==> config.mk <==
export PLATFORM = asap7
export DESIGN_NAME = seq_shift_unit
export DESIGN_NICKNAME = d
export VERILOG_FILES = /design/src/rtl/seq_shift_unit.sv
export SDC_FILE = /design/constraint.sdc
export NUM_CORES = 1
export LEC_CHECK = 0
export BUFFER_PORTS_ARGS = -buffer_cell BUFx2_ASAP7_75t_R
export CAP_MARGIN = 10
export CORE_MARGIN = 1.5
export CORE_UTILIZATION = 56
export CORNER = WC
export CTS_CLUSTER_DIAMETER = 10
export DETAILED_ROUTE_END_ITERATION = 6
export PLACE_DENSITY = 0.83
export REMOVE_ABC_BUFFERS = 1
export SYNTH_ARGS = -nofsm -noshare
export SYNTH_HDL_FRONTEND = slang
export SYNTH_SLANG_ARGS = --single-unit
export TNS_END_PERCENT = 100
==> constraint.sdc <==
# times in ps, capacitances in fF
create_clock -name clk -period 620 [get_ports clk]
set_input_delay 62 -clock clk [delete_from_list [all_inputs] [get_ports clk]]
set_output_delay 62 -clock clk [all_outputs]
set_load 1 [all_outputs]
==> src/rtl/seq_shift_unit.sv <==
// seq_shift_unit: iterative SLL/SRL/SRA execution unit, STEP bit positions per clock, valid/ready on both sides
module seq_shift_unit #(
  parameter int XLEN = 32,
  parameter int STEP = 1
) (
  input  logic            clk,
  input  logic            rst_n,
  input  logic            flush,
  input  logic            in_valid,
  output logic            in_ready,
  input  logic [XLEN-1:0] operand,
  input  logic [XLEN-1:0] shamt_in,
  input  logic [1:0]      op,
  output logic            out_valid,
  input  logic            out_ready,
  output logic [XLEN-1:0] result,
  output logic            busy
);
  typedef enum logic [1:0] {IDLE, SHIFT, DONE} state_t;
  localparam logic [1:0] OP_SLL = 2'b00, OP_SRL = 2'b01, OP_PASS = 2'b11;
  // cnt never exceeds 31, so a STEP of 32 behaves exactly like 31
  localparam logic [4:0] SMAX = (STEP >= 32) ? 5'd31 : 5'(STEP);
  state_t state_q, state_d;
  logic [XLEN-1:0] acc_q, acc_d, res_q, res_d, sra;
  logic [4:0] cnt_q, cnt_d, n;
  logic [1:0] op_q, op_d;
  logic accept, unused_hi;
  assign unused_hi = ^shamt_in[XLEN-1:5];
  assign in_ready = !flush && (state_q == IDLE || (state_q == DONE && out_ready));
  assign accept = in_valid && in_ready;
  assign out_valid = state_q == DONE;
  assign busy = state_q != IDLE;
  assign result = res_q;
  assign n = (cnt_q < SMAX) ? cnt_q : SMAX;
  assign sra = $signed(acc_q) >>> n;
  always_comb begin
    state_d = state_q;
    acc_d = acc_q;
    cnt_d = cnt_q;
    op_d = op_q;
    if (flush) state_d = IDLE;
    else if (accept) begin
      acc_d = operand;
      cnt_d = shamt_in[4:0];
      op_d = op;
      state_d = (shamt_in[4:0] == 5'd0 || op == OP_PASS) ? DONE : SHIFT;
    end else if (state_q == SHIFT) begin
      acc_d = (op_q == OP_SLL) ? acc_q << n : (op_q == OP_SRL) ? acc_q >> n : sra;
      cnt_d = cnt_q - n;
      state_d = (cnt_d == 5'd0) ? DONE : SHIFT;
    end else if (state_q == DONE && out_ready) state_d = IDLE;
    // result only moves when a value lands in DONE, so it holds across IDLE/SHIFT
    res_d = (state_d == DONE) ? acc_d : res_q;
  end
  always_ff @(posedge clk or negedge rst_n) begin
    if (!rst_n) begin
      state_q <= IDLE;
      acc_q <= '0;
      cnt_q <= '0;
      op_q <= '0;
      res_q <= '0;
    end else begin
      state_q <= state_d;
      acc_q <= acc_d;
      cnt_q <= cnt_d;
      op_q <= op_d;
      res_q <= res_d;
    end
  end
endmodule

==> results of run 1 <==
-- path summary, 6_finish.rpt --
kind | start | to | cells past startpoint
hold / removal | operand[19] | acc_q[19] | 4
max in group asynchronous | rst_n | result[5] | 3
min in group asynchronous | rst_n | acc_q[20] | 2
setup / recovery | state_q[0] | in_ready | 3
setup reg to reg | cnt_q[3] | result[3] | 6
hold reg to reg | acc_q[1] | acc_q[1] | 1
-- critical path, cell delays in order (launching register included) --
cell and delay (ps):
DFFASRHQNx1 150, OAI21x1 59, NOR2x1 138, BUFx2 73
-- routing by layer --
metal / vias up / track usage (%) / wire, microns
M7: - / 0 / 0
M6: 0 / 0 / 0
M5: 0 / 3.31 / 56
M4: 53 / 2.98 / 205
M3: 505 / 18.1 / 677
M2: 2648 / 21.1 / 454
M1: 1837 / - / -
-- cells by family after synthesis --
logic type | share of synthesized area (%)
AO/OA/AOI/OAI | 25.5
AND/OR/NAND/NOR | 19.1
buffers and inverters | 10.5
flip-flops | 44.3
XOR/XNOR | 0.513
other | 0.0700
-- metrics by stage --
step	hold slack [ps]	area [sq um]	std cells	power [mW]
4_1_cts	1.05	73.4	677	0.489
5_1_grt	3.00	73.4	678	0.509
2_1_floorplan	33.8	62.2	487	0.364
6_report	11.3	73.4	678	0.489
3_5_place_dp	92.1	71.3	653	0.424
3_3_place_gp	91.4	71.3	653	0.420
-- what timing repair did --
action | CTS | global route
endpoints found under the hold margin | 31 | 1
hold buffers | 8 | 1
setup buffers | 0 | 0
-- state kept, by name, indices dropped and copies added, names as in the netlist --
name	count
cnt_q	5
op_q	2
result	32
state_q	2
acc_q	32
-- area by class of cell --
class | instances | share of cell area [%]
Clock buffer | 15 | 1.95
Clock inverter | 1 | 0.119
Inverter | 72 | 4.29
Multi-Input combinational cell | 269 | 38.4
Sequential cell | 73 | 37.7
Tap cell | 76 | 3.02
Tie cell | 73 | 4.35
Timing Repair Buffer | 99 | 10.2
-- layout by cell type (no fill, tap or decap), types with 2 or more instances in the layout --
cell type / synthesis / layout
BUFx8: 0 / 2
TIEHIx1: 1 / 73
AOI21x1: 32 / 32
OA21x2: 6 / 6
AND2x2: 4 / 4
AO32x1: 31 / 31
NOR3x1: 3 / 3
OA211x2: 26 / 26
XNOR2x2: 2 / 2
BUFx3: 8 / 3
AO21x1: 27 / 27
NAND2x1: 8 / 8
DFFASRHQNx1: 73 / 73
AND3x1: 13 / 13
OR3x1: 26 / 26
AND4x1: 2 / 2
OR5x1: 27 / 27
AO21x2: 19 / 19
NOR2x1: 36 / 36
INVx1: 72 / 72
BUFx2: 28 / 105
BUFx6f: 4 / 3
-- power groups by stage --
| stage | clock network (mW) | registers (mW) | logic, mW |
|---|---|---|---|
| final | 0.0664 | 0.217 | 0.205 |
| after detailed placement | 0 | 0.220 | 0.204 |
| after floorplan | 0 | 0.215 | 0.149 |
| after global placement | 0 | 0.219 | 0.202 |
| after CTS | 0.0665 | 0.217 | 0.206 |
| after global routing | 0.0703 | 0.221 | 0.218 |
==> metrics list, run 1 <==
- Routed WL per cell: 2.05 microns
- DP HPWL: 949 microns
- First-pass DRT Iterations: 4
- Summed over all layers, the global routing overflow is 0.
* Final routed DRC violation total: 0
- Syn Inst Count: 456
- After clock tree synthesis, the repair step resized 0 gates.
* Floorplan Core Area: 108 sq um
- Count leader, synth: DFFASRHQNx1
* Peak VDD IR: 3290 uV
- Nets: 668
- Data on the critical path arrives at its endpoint at 521 ps.
* Number of max-slew violations in the final report: 0
* Clock latency of the later-clocked register in the worst-skew pair: 99 ps
* Setup skew after layout: 10.0 ps
* Count of max-cap constraint violations: 0
* Pin count of the biggest net entering global routing: 50
- Tightest Pin Transition: 268 ps
* Die height: 13.6 microns
* Layout cell share with drive strength beyond 1: 29.1%
- Buffers placed on the I/O ports in this run total 78.
- Internal power: 0.312 mW
- From left edge to right edge, the die measures 13.6 microns.
- DFFASRHQNx1 takes more of the synthesized area than any other cell.
- Period utilization: 94.1%
- Counting I/O delays and the setup requirement, the final critical path takes 583 ps.
* Wire length reported by the detailed router: 1390 microns
- Relative to the synthesized area, the layout overhead comes to 17.5%.
* Number of global-route vias before repair: 4652
* Post-synth top flop: DFFASRHQNx1
- Setup ws final: 36.6 ps
* Setup slack after placement: 85.2 ps
- Number of buffers added by the clock tree synthesis step: 9
- Area used by multi-input combinational logic: 28.2 sq um
- The number of endpoints with negative hold slack in the final report came to 0.
- After clock tree synthesis, the clock-pin slew on the worst setup and hold paths is 56 ps.
* Critical path data required time: 558 ps
* Run status: finished, final reports clean
* Sequential cell area: 27.7 sq um
* CP max FO: 27
- Fill cells in the final layout number 573.
- Iter 0 DRT Violations: 170
- STA classifies the critical path endpoint as an output port.
- Accumulated negative setup slack: 0 ps
- Global routing consumed, over all layers together, 9.26% of the routing resources.
- First-pass GRT wire length: 2240 microns
- CTS H-Tree Depth: 3
- 106 I/O pins were placed.
* Vias per cell: 7.44
- Once the floorplan was initialized, standard cells occupied 57.9% of the core.
- Clock group share of total power: 13.6%
- The floorplan has 38 rows.
* Register-to-register setup slack: 69 ps
* Final Setup Violations: 0
- Of the synthesized area, sequential elements account for 44.3%.
* Largest cells by area after synthesis: DFFASRHQNx1 44%, AOI21x1 6.0%, AO32x1 5.8%
- Diodes inserted: 0
- Buffer levels on the longest clock path: 2
* RePlAce Congestion: 0.530
- Sequential Power Share: 44.4%
* TritonCTS clock tree: done
- Counting flops and latches in the post-synthesis netlist gives 73.
* Switching power of the nets: 0.177 mW
* Top cell types by occurrence after synthesis: 73 x DFFASRHQNx1, 72 x INVx1, 36 x NOR2x1
- Net switching is 36.1% of the power.
- Area enclosed by the die boundary: 184 sq um
- PD cells: 6660 mW/mm^2
* Syn avg cell area: 0.137 sq um
- Setup repair after global routing left no endpoint under its margin.
* Combined area of all synthesized cells: 62.5 sq um
- Total vias in the final route: 5043
* Clock Sink Count: 73
- Post-synthesis async set-or-reset flop share: 100%
- Peak clock frequency supported by timing: 1710 MHz
- The worst setup path is of the register to output port kind.
- Fin util: 68.0%
- The count of nets left with antenna violations once routing finished came out at 0.
* Hold crit path type: input pin to register
- Combinational logic burns 42.0% of the power.
* Share of Yosys cell area claimed by the top area cell type: 44.3%
- STA classifies the critical path startpoint as a register.
* Leakage power of the design: 633 nW
- Count of unique library cells instantiated by Yosys: 29
* Count of yosys warnings during synthesis: 1
* Max-slew headroom: 16.1%
- The cell sitting at the root of the clock tree is a BUFx2.
(Power assumes the default switching activity.)
==> run 2: changes to the inputs <==
==> constraint.sdc (replaced) <==
# times in ps, capacitances in fF
create_clock -name clk -period 620 [get_ports clk]
set_input_delay 155 -clock clk [delete_from_list [all_inputs] [get_ports clk]]
set_output_delay 155 -clock clk [all_outputs]
set_load 1 [all_outputs]
==> run 2 against run 1 <==
Compared with the run above:
- first-iteration DRC count is 11% higher
- final cell count is 0.29% lower
- critical endpoint is now out_valid
- core utilization hardly changed
==> metrics list, run 2 (synthesis results as in run 1) <==
- The tree is rooted in a BUFx2.
- Clock Sink Count: 73 (unchanged)
* Overall global routing resource usage: 8.95% (-0.30 points)
* Wire length reported by the detailed router: 1360 microns (-2.2%)
- Switching part of the total power: 35.9% (-0.23 points)
- Unrepaired setup endpoints after global routing: false
* Count of max-cap constraint violations: 0 (unchanged)
- The sequential cell area came to 27.7 sq um (unchanged).
* Shortest period the worst path allows: 589 ps (+5.73 ps)
- Most frequent standard cell in the layout excluding fill and tap cells: BUFx2
* Peak VDD IR: 2990 uV (-9.0%)
* Run status: finished, final reports clean
- TritonCTS built the clock tree.
* Area Growth Syn to Fin: 17.5% (about the same)
- Routed WL per cell: 2.01 microns (-1.9%)
- Die height: 13.6 microns (unchanged)
* Quantity of I/O buffers inserted on ports: 78 (unchanged)
- First-pass GRT wire length: 2170 microns (-2.9%)
* Hold-fix buffers, CTS: 0 (-8)
- The required time reported for the critical path endpoint was 465 ps (-93 ps).
- The via count of the first global-routing pass was 4481 (-3.7%).
* Crit start category: register
* Floorplan Core Area: 108 sq um (unchanged)
- The total M3 wirelength after detailed routing came to 638 microns (-5.8%).
- Number of buffer and inverter instances along the worst setup path: 2 (+1)
- The row count came to 38 (unchanged).
- The worst setup skew after layout came to 9.67 ps (-0.369 ps).
* Buffer levels on the longest clock path: 2 (unchanged)
- The critical path is of the register to output port type.
- Pin count of the biggest net entering global routing: 41 (-18%)
- CTS H-Tree Depth: 3 (unchanged)
- The number of endpoints with negative hold slack in the final report was 0 (unchanged).
- Combinational share of power: 41.8% (-0.2 points)
- Number of buffers added by the clock tree synthesis step: 9 (unchanged)
- The final count of pins violating max slew is 0 (unchanged).
* Total vias in the final route: 5056 (+0.26%)
- The total overflow reported by the global router was 0 (unchanged).
* Nets: 667 (-0.15%)
- Crit end category: output port
- Peak clock frequency supported by timing: 1700 MHz (-0.97%)
- The clock-pin transition on the worst setup and hold timing paths was 54 ps (-2 ps).
- Final routed DRC violation total: 0 (unchanged)
- Layout cell share with drive strength beyond 1: 28.8% (-0.24 points)
- Effective utilization at floorplan: 57.9% (unchanged)
* Arrival time of the worst setup path: 434 ps (-87 ps)
- Hold crit path type: input pin to asynchronous set/reset pin
- For this design, the slowest cell found on the critical path is DFFASRHQNx1.
- The cell that appears most often on the critical path is BUFx2.
- The period utilization was 95.0% (+0.92 points).
- The biggest fanout along the worst timing path was 27 (unchanged).
- The power density over the cells is 6680 mW/mm^2 (+0.29%).
* Internal power: 0.314 mW (+0.63%)
* Antenna Nets Post-Route: 0 (unchanged)
* Max-slew headroom: 45.6% (+29 points)
- The worst-case hold slack was 64.6 ps (+53.3 ps).
- Crit path cell chain: BUFx2 -> AND2x2 -> BUFx2
* Area enclosed by the die boundary: 184 sq um (unchanged)
* Iter 0 DRT Violations: 188 (+11%)
- Sequential Power Share: 44.2% (-0.2 points)
- I/O pin cnt: 106 (unchanged)
- The M4 wire length came to 215 microns (+4.9%).
* Area used by multi-input combinational logic: 28.2 sq um (unchanged)
* Clock latency of the later-clocked register in the worst-skew pair: 98 ps (about the same)
- Diodes inserted: 0 (unchanged)
- The transition at the pin with the smallest max-transition slack is 174 ps (-94.1 ps).
- Vias per cell: 7.48 (+0.55%)
- The top cell types in the final layout, fill and taps aside, are 98 x BUFx2, 73 x DFFASRHQNx1, 73 x TIEHIx1.
- Clock group share of total power: 13.9% (+0.3 points)
- First-pass DRT Iterations: 4 (unchanged)
- RePlAce Congestion: 0.524 (-1.2%)
* Switching power of the nets: 0.176 mW (-0.37%)
- Leakage power of the design: 639 nW (+0.94%)
- Die Span X: 13.6 microns (unchanged)
* Stage delay of the slowest cell on the critical path: 147 ps (-3 ps)
* Critical path's top delay family: flip-flops
- Count of filler cells inserted in the layout: 574 (+0.17%)
- Final Setup Violations: 0 (unchanged)
* DP HPWL: 945 microns (-0.42%)
- M2 wire length: 459 microns (+1.1%)
* Fin util: 68.0% (about the same)
run 2: cell types whose count changed in the layout (fill, tap and decap cells not counted), sizes merged:
cell / delta
BUF: -2
run 2: path summary, 6_finish.rpt:
kind                                  from         end  slack, ps  cells past startpoint
max in group asynchronous            rst_n   result[3]        394                      2
min in group clk                     op[1]     op_q[1]         80                      2
worst min register to register    acc_q[1]    acc_q[1]         90                      1
worst min-delay path                 rst_n  result[21]         65                      1
worst max-delay path            state_q[0]   out_valid         31                      3
worst max register to register    cnt_q[3]  result[12]         77                      6
run 2: power groups by stage:
stage                     sequential, mW  clock [mW]  combinational (mW)
after global routing               0.221      0.0725               0.216
after detailed placement           0.220           0               0.204
final                              0.217      0.0684               0.205
after floorplan                    0.215           0               0.149
after global placement             0.219           0               0.202
after CTS                          0.217      0.0687               0.205
run 2: layout make-up:
class	instances	share of cell area, %
Tap cell	76	3.02
Sequential cell	73	37.7
Tie cell	73	4.35
Timing Repair Buffer	98	10.1
Clock inverter	1	0.119
Clock buffer	14	1.99
Inverter	72	4.29
Multi-Input combinational cell	269	38.4
run 2: per-stage QoR:
step                      setup slack, ps  power (mW)  setup TNS (ps)  instance area (sq um)  std cells
after detailed placement             94.0       0.423               0                   71.6        658
after floorplan                      -285       0.364           -8968                   62.2        487
after CTS                            18.6       0.490               0                   73.2        673
final                                30.9       0.490               0                   73.4        676
after global routing                 5.23       0.509               0                   73.4        676
after global placement               95.2       0.421               0                   71.6        658
run 2: what timing repair did:
action	CTS	global route
resized for setup	1	0
setup endpoints to repair	1	1
setup buffers	0	3
endpoints found under the hold margin	0	0
run 2: worst register-to-register path: cells and delay by family, from the launching register on:
family	cells	stage delay, ps
and+or+nand+nor	2	198
DFF	1	123
AOI/OAI and AO/OA	3	121
buffers and inverters	1	77
run 2: metal layers:
| metal | global-route usage (%) | vias up | part of all wire [%] |
|---|---|---|---|
| M1 | - | 1834 | - |
| M7 | 0 | - | 0 |
| M4 | 3.22 | 62 | 16 |
| M3 | 16.9 | 502 | 47 |
| M6 | 0 | 0 | 0 |
| M5 | 2.66 | 2 | 3.5 |
| M2 | 21.3 | 2656 | 34 |
==> run 3: changes to the inputs <==
--- a/config.mk
+++ b/config.mk
@@ -8,11 +8,11 @@
 export BUFFER_PORTS_ARGS = -buffer_cell BUFx2_ASAP7_75t_R
 export CAP_MARGIN = 10
 export CORE_MARGIN = 1.5
-export CORE_UTILIZATION = 56
+export CORE_UTILIZATION = 42
 export CORNER = WC
 export CTS_CLUSTER_DIAMETER = 10
 export DETAILED_ROUTE_END_ITERATION = 6
-export PLACE_DENSITY = 0.83
+export PLACE_DENSITY = 0.65
 export REMOVE_ABC_BUFFERS = 1
 export SYNTH_ARGS = -nofsm -noshare
 export SYNTH_HDL_FRONTEND = slang
==> run 3 against run 2 <==
Compared with the run above:
- wire length increased by 6.6%
- critical endpoint unchanged
- worst setup slack better by 9.9 ps
- largest cell class unchanged
- via count down 1.8%
- total power about the same
- combinational power is essentially flat
==> metrics list, run 3 (synthesis results as in run 1) <==
- Run status: finished, final reports clean
* Antenna Nets Post-Route: 0 (unchanged)
* Die height: 15.2 microns (+12%)
- The internal power component came to 0.316 mW (+0.62%).
- Area used by multi-input combinational logic: 28.2 sq um (unchanged)
- The number of inserted diodes came to 0 (unchanged).
* CP max FO: 17 (-37%)
- The static leakage was 632 nW (-1.1%).
- The number of buffers created by CTS came to 9 (unchanged).
- The initial cell density of the core was 43.3% (-15 points).
- First-pass GRT wire length: 2330 microns (+6.9%)
* Number of instances resized during post-cts repair: 0 (-1)
- The library cells used most frequently in the layout, excluding fill and tap cells, are 94 x BUFx2, 73 x DFFASRHQNx1, 73 x TIEHIx1.
- WHS: 87.9 ps (+23.4 ps)
* Buffer levels on the longest clock path: 2 (unchanged)
- The average wire length per cell after detail routing is 2.12 microns (+5.2%).
* Endpoint of the most critical register-to-register path: result[17]
- From synthesis to final layout, the design area changed by 17.7%.
- The total routed wirelength is 1450 microns (+6.6%).
* Critical path data required time: 465 ps (about the same)
- The number of endpoints with negative hold slack in the final report is 0 (unchanged).
* Most used routing layer in global routing: M2
- The number of failing setup endpoints in the final timing report came to 0 (unchanged).
* Arrival time of the worst setup path: 424 ps (-10 ps)
* Stage delay of the slowest cell on the critical path: 129 ps (-18 ps)
- Tightest Pin Transition: 224 ps (+50.1 ps)
- The iteration-0 DRC count of the detailed router was 185 (-1.6%).
- Most frequent standard cell in the layout excluding fill and tap cells: BUFx2
- Reg2Reg Launch Point: state_q[1]
- Depth of the worst hold-timing path: 3
- The total die area came to 231 sq um (+26%).
- The total of max-cap violations was 0 (unchanged).
* Hold Path End: cnt_q[1]
- Number of buffer and inverter instances along the worst setup path: 3 (+1)
- Startpoint of the most critical hold path: shamt_in[1]
- Overall global routing resource usage: 7.81% (-1.1 points)
* Clock group share of total power: 13.8% (about the same)
* Instance count on the critical path: 4 (+1)
- The area of the core region is 144 sq um (+34%).
- Register-to-register setup slack: 97 ps (+19 ps)
- The ratio of cells with drive above 1 in the final layout is 28.5% (-0.36 points).
* DP HPWL: 994 microns (+5.2%)
* PD cells: 6670 mW/mm^2 (-0.15%)
* Die Span X: 15.2 microns (+12%)
* Vias per cell: 7.25 (-3.1%)
* Number of global-route vias before repair: 4545 (+1.4%)
* Final routed DRC violation total: 0 (unchanged)
* R2R depth: 6 (unchanged)
* Clock latency of the later-clocked register in the worst-skew pair: 93 ps (-5 ps)
- Traced cell by cell, the critical path runs through INVx1 -> BUFx2 -> AND2x2 -> BUFx2.
- Number of max-slew violations in the final report: 0 (unchanged)
* CTS H-Tree Depth: 3 (unchanged)
- Clock Sink Count: 73 (unchanged)
* Period utilization: 93.4% (-1.6 points)
* Crit start category: register
* Slowest cell on crit path: DFFASRHQNx1
- Sequential Power Share: 44.3% (about the same)
* Quantity of I/O buffers inserted on ports: 78 (unchanged)
* Non-filler instance count after layout: 685 (+1.3%)
* Switching part of the total power: 35.5% (-0.37 points)
- CTS placed an instance of BUFx4 at the clock tree root.
- Count of filler cells inserted in the layout: 793 (+38%)
* Peak VDD IR: 1450 uV (-51%)
* TritonCTS clock tree: done
- Setup repair after global routing left no endpoint under its margin.
- Shortest period the worst path allows: 579 ps (-9.94 ps)
- The maximum frequency from static timing analysis came to 1730 MHz (+1.7%).
* Switching power of the nets: 0.174 mW (-1.0%)
- The worst path setup slack after routing is 40.8 ps (+9.94 ps).
* Pin count of the biggest net entering global routing: 48 (+17%)
- First-pass DRT Iterations: 4 (unchanged)
- RePlAce Congestion: 0.541 (+3.2%)
- Type of the worst setup path: register to output port
* Setup skew after layout: 7.37 ps (-2.30 ps)
- The row count is 44 (+16%).
- The post-placement setup slack is 93.8 ps (-0.181 ps).
- Hold crit path type: input pin to register
- The number of nets in the final layout came to 665 (-0.30%).
- The global routing usage on M2 is 18.5% (-2.9 points).
- Clock transition time at the flip-flop clock pins of the worst setup and hold paths: 34 ps (-20 ps)
* # placed instances: 671 (+2.0%)
- The worst relative slew slack came to 29.9% (-16 points).
- Top cell by count, worst path: BUFx2
* M3 layer usage reported by global route: 14.7% (-2.2 points)
- Total vias in the final route: 4964 (-1.8%)
* Combinational share of power: 42.0% (+0.2 points)
- Among cell families on the critical path, the largest total delay comes from buffers and inverters.
- The number of buffers inserted by post-CTS setup repair is 0 (unchanged).
- GRT overflow: 0 (unchanged)
* M4 GRT Util: 2.86% (-0.36 points)
* Hold-fix buffers, CTS: 0 (unchanged)
* Accumulated negative setup slack: 0 ps (unchanged)
- The sequential cell area was 27.7 sq um (unchanged).
* I/O pin cnt: 106 (unchanged)
- Crit end category: output port
-- run 3: cell count changes in the layout (fill, tap and decap cells not counted), sizes merged --
| cell | previous run | this run |
|---|---|---|
| BUF | 112 | 110 |
| INV | 73 | 72 |
-- run 3: metrics by stage --
step,instance area [sq um],power [mW],util [%]
2_1_floorplan,62.2,0.364,-
4_1_cts,73.6,0.493,51.0
5_1_grt,73.6,0.512,51.0
6_report,73.6,0.490,51.0
3_5_place_dp,72.1,0.426,49.9
3_3_place_gp,72.1,0.424,49.9
-- run 3: how the worst max path moves through the flow --
stage / start / to / slack, ps
3_5_place_dp: flush / result[17] / 94
6_report: state_q[1] / out_valid / 41
3_3_place_gp: flush / result[7] / 96
5_1_grt: state_q[1] / out_valid / 25
4_1_cts: state_q[1] / out_valid / 43
2_1_floorplan: state_q[0] / result[10] / -285
-- run 3: metal layers --
| layer | wire, microns | part of all wire, % |
|---|---|---|
| M2 | 558 | 38 |
| M3 | 683 | 47 |
| M4 | 171 | 12 |
| M5 | 39 | 2.7 |
| M6 | 0 | 0 |
| M7 | 0 | 0 |
-- run 3: power groups by stage --
stage | registers, mW | logic, mW | clock network, mW
CTS | 0.217 | 0.207 | 0.0682
global placement | 0.219 | 0.206 | 0
finish | 0.217 | 0.206 | 0.0675
detailed placement | 0.220 | 0.206 | 0
floorplan | 0.215 | 0.149 | 0
global route | 0.221 | 0.218 | 0.0723
-- run 3: worst reg2reg max path, delay by kind of cell, from the launching register on --
kind | cells | stage delay [ps]
buffers and inverters | 3 | 185
and+or+nand+nor | 1 | 57
AOI/OAI and AO/OA | 2 | 123
DFF | 1 | 129
-- run 3: layout make-up --
class,count,area share [%]
Clock buffer,14,2.02
Inverter,72,4.28
Tie cell,73,4.34
Multi-Input combinational cell,269,38.4
Sequential cell,73,37.6
Timing Repair Buffer,96,9.89
Tap cell,88,3.49
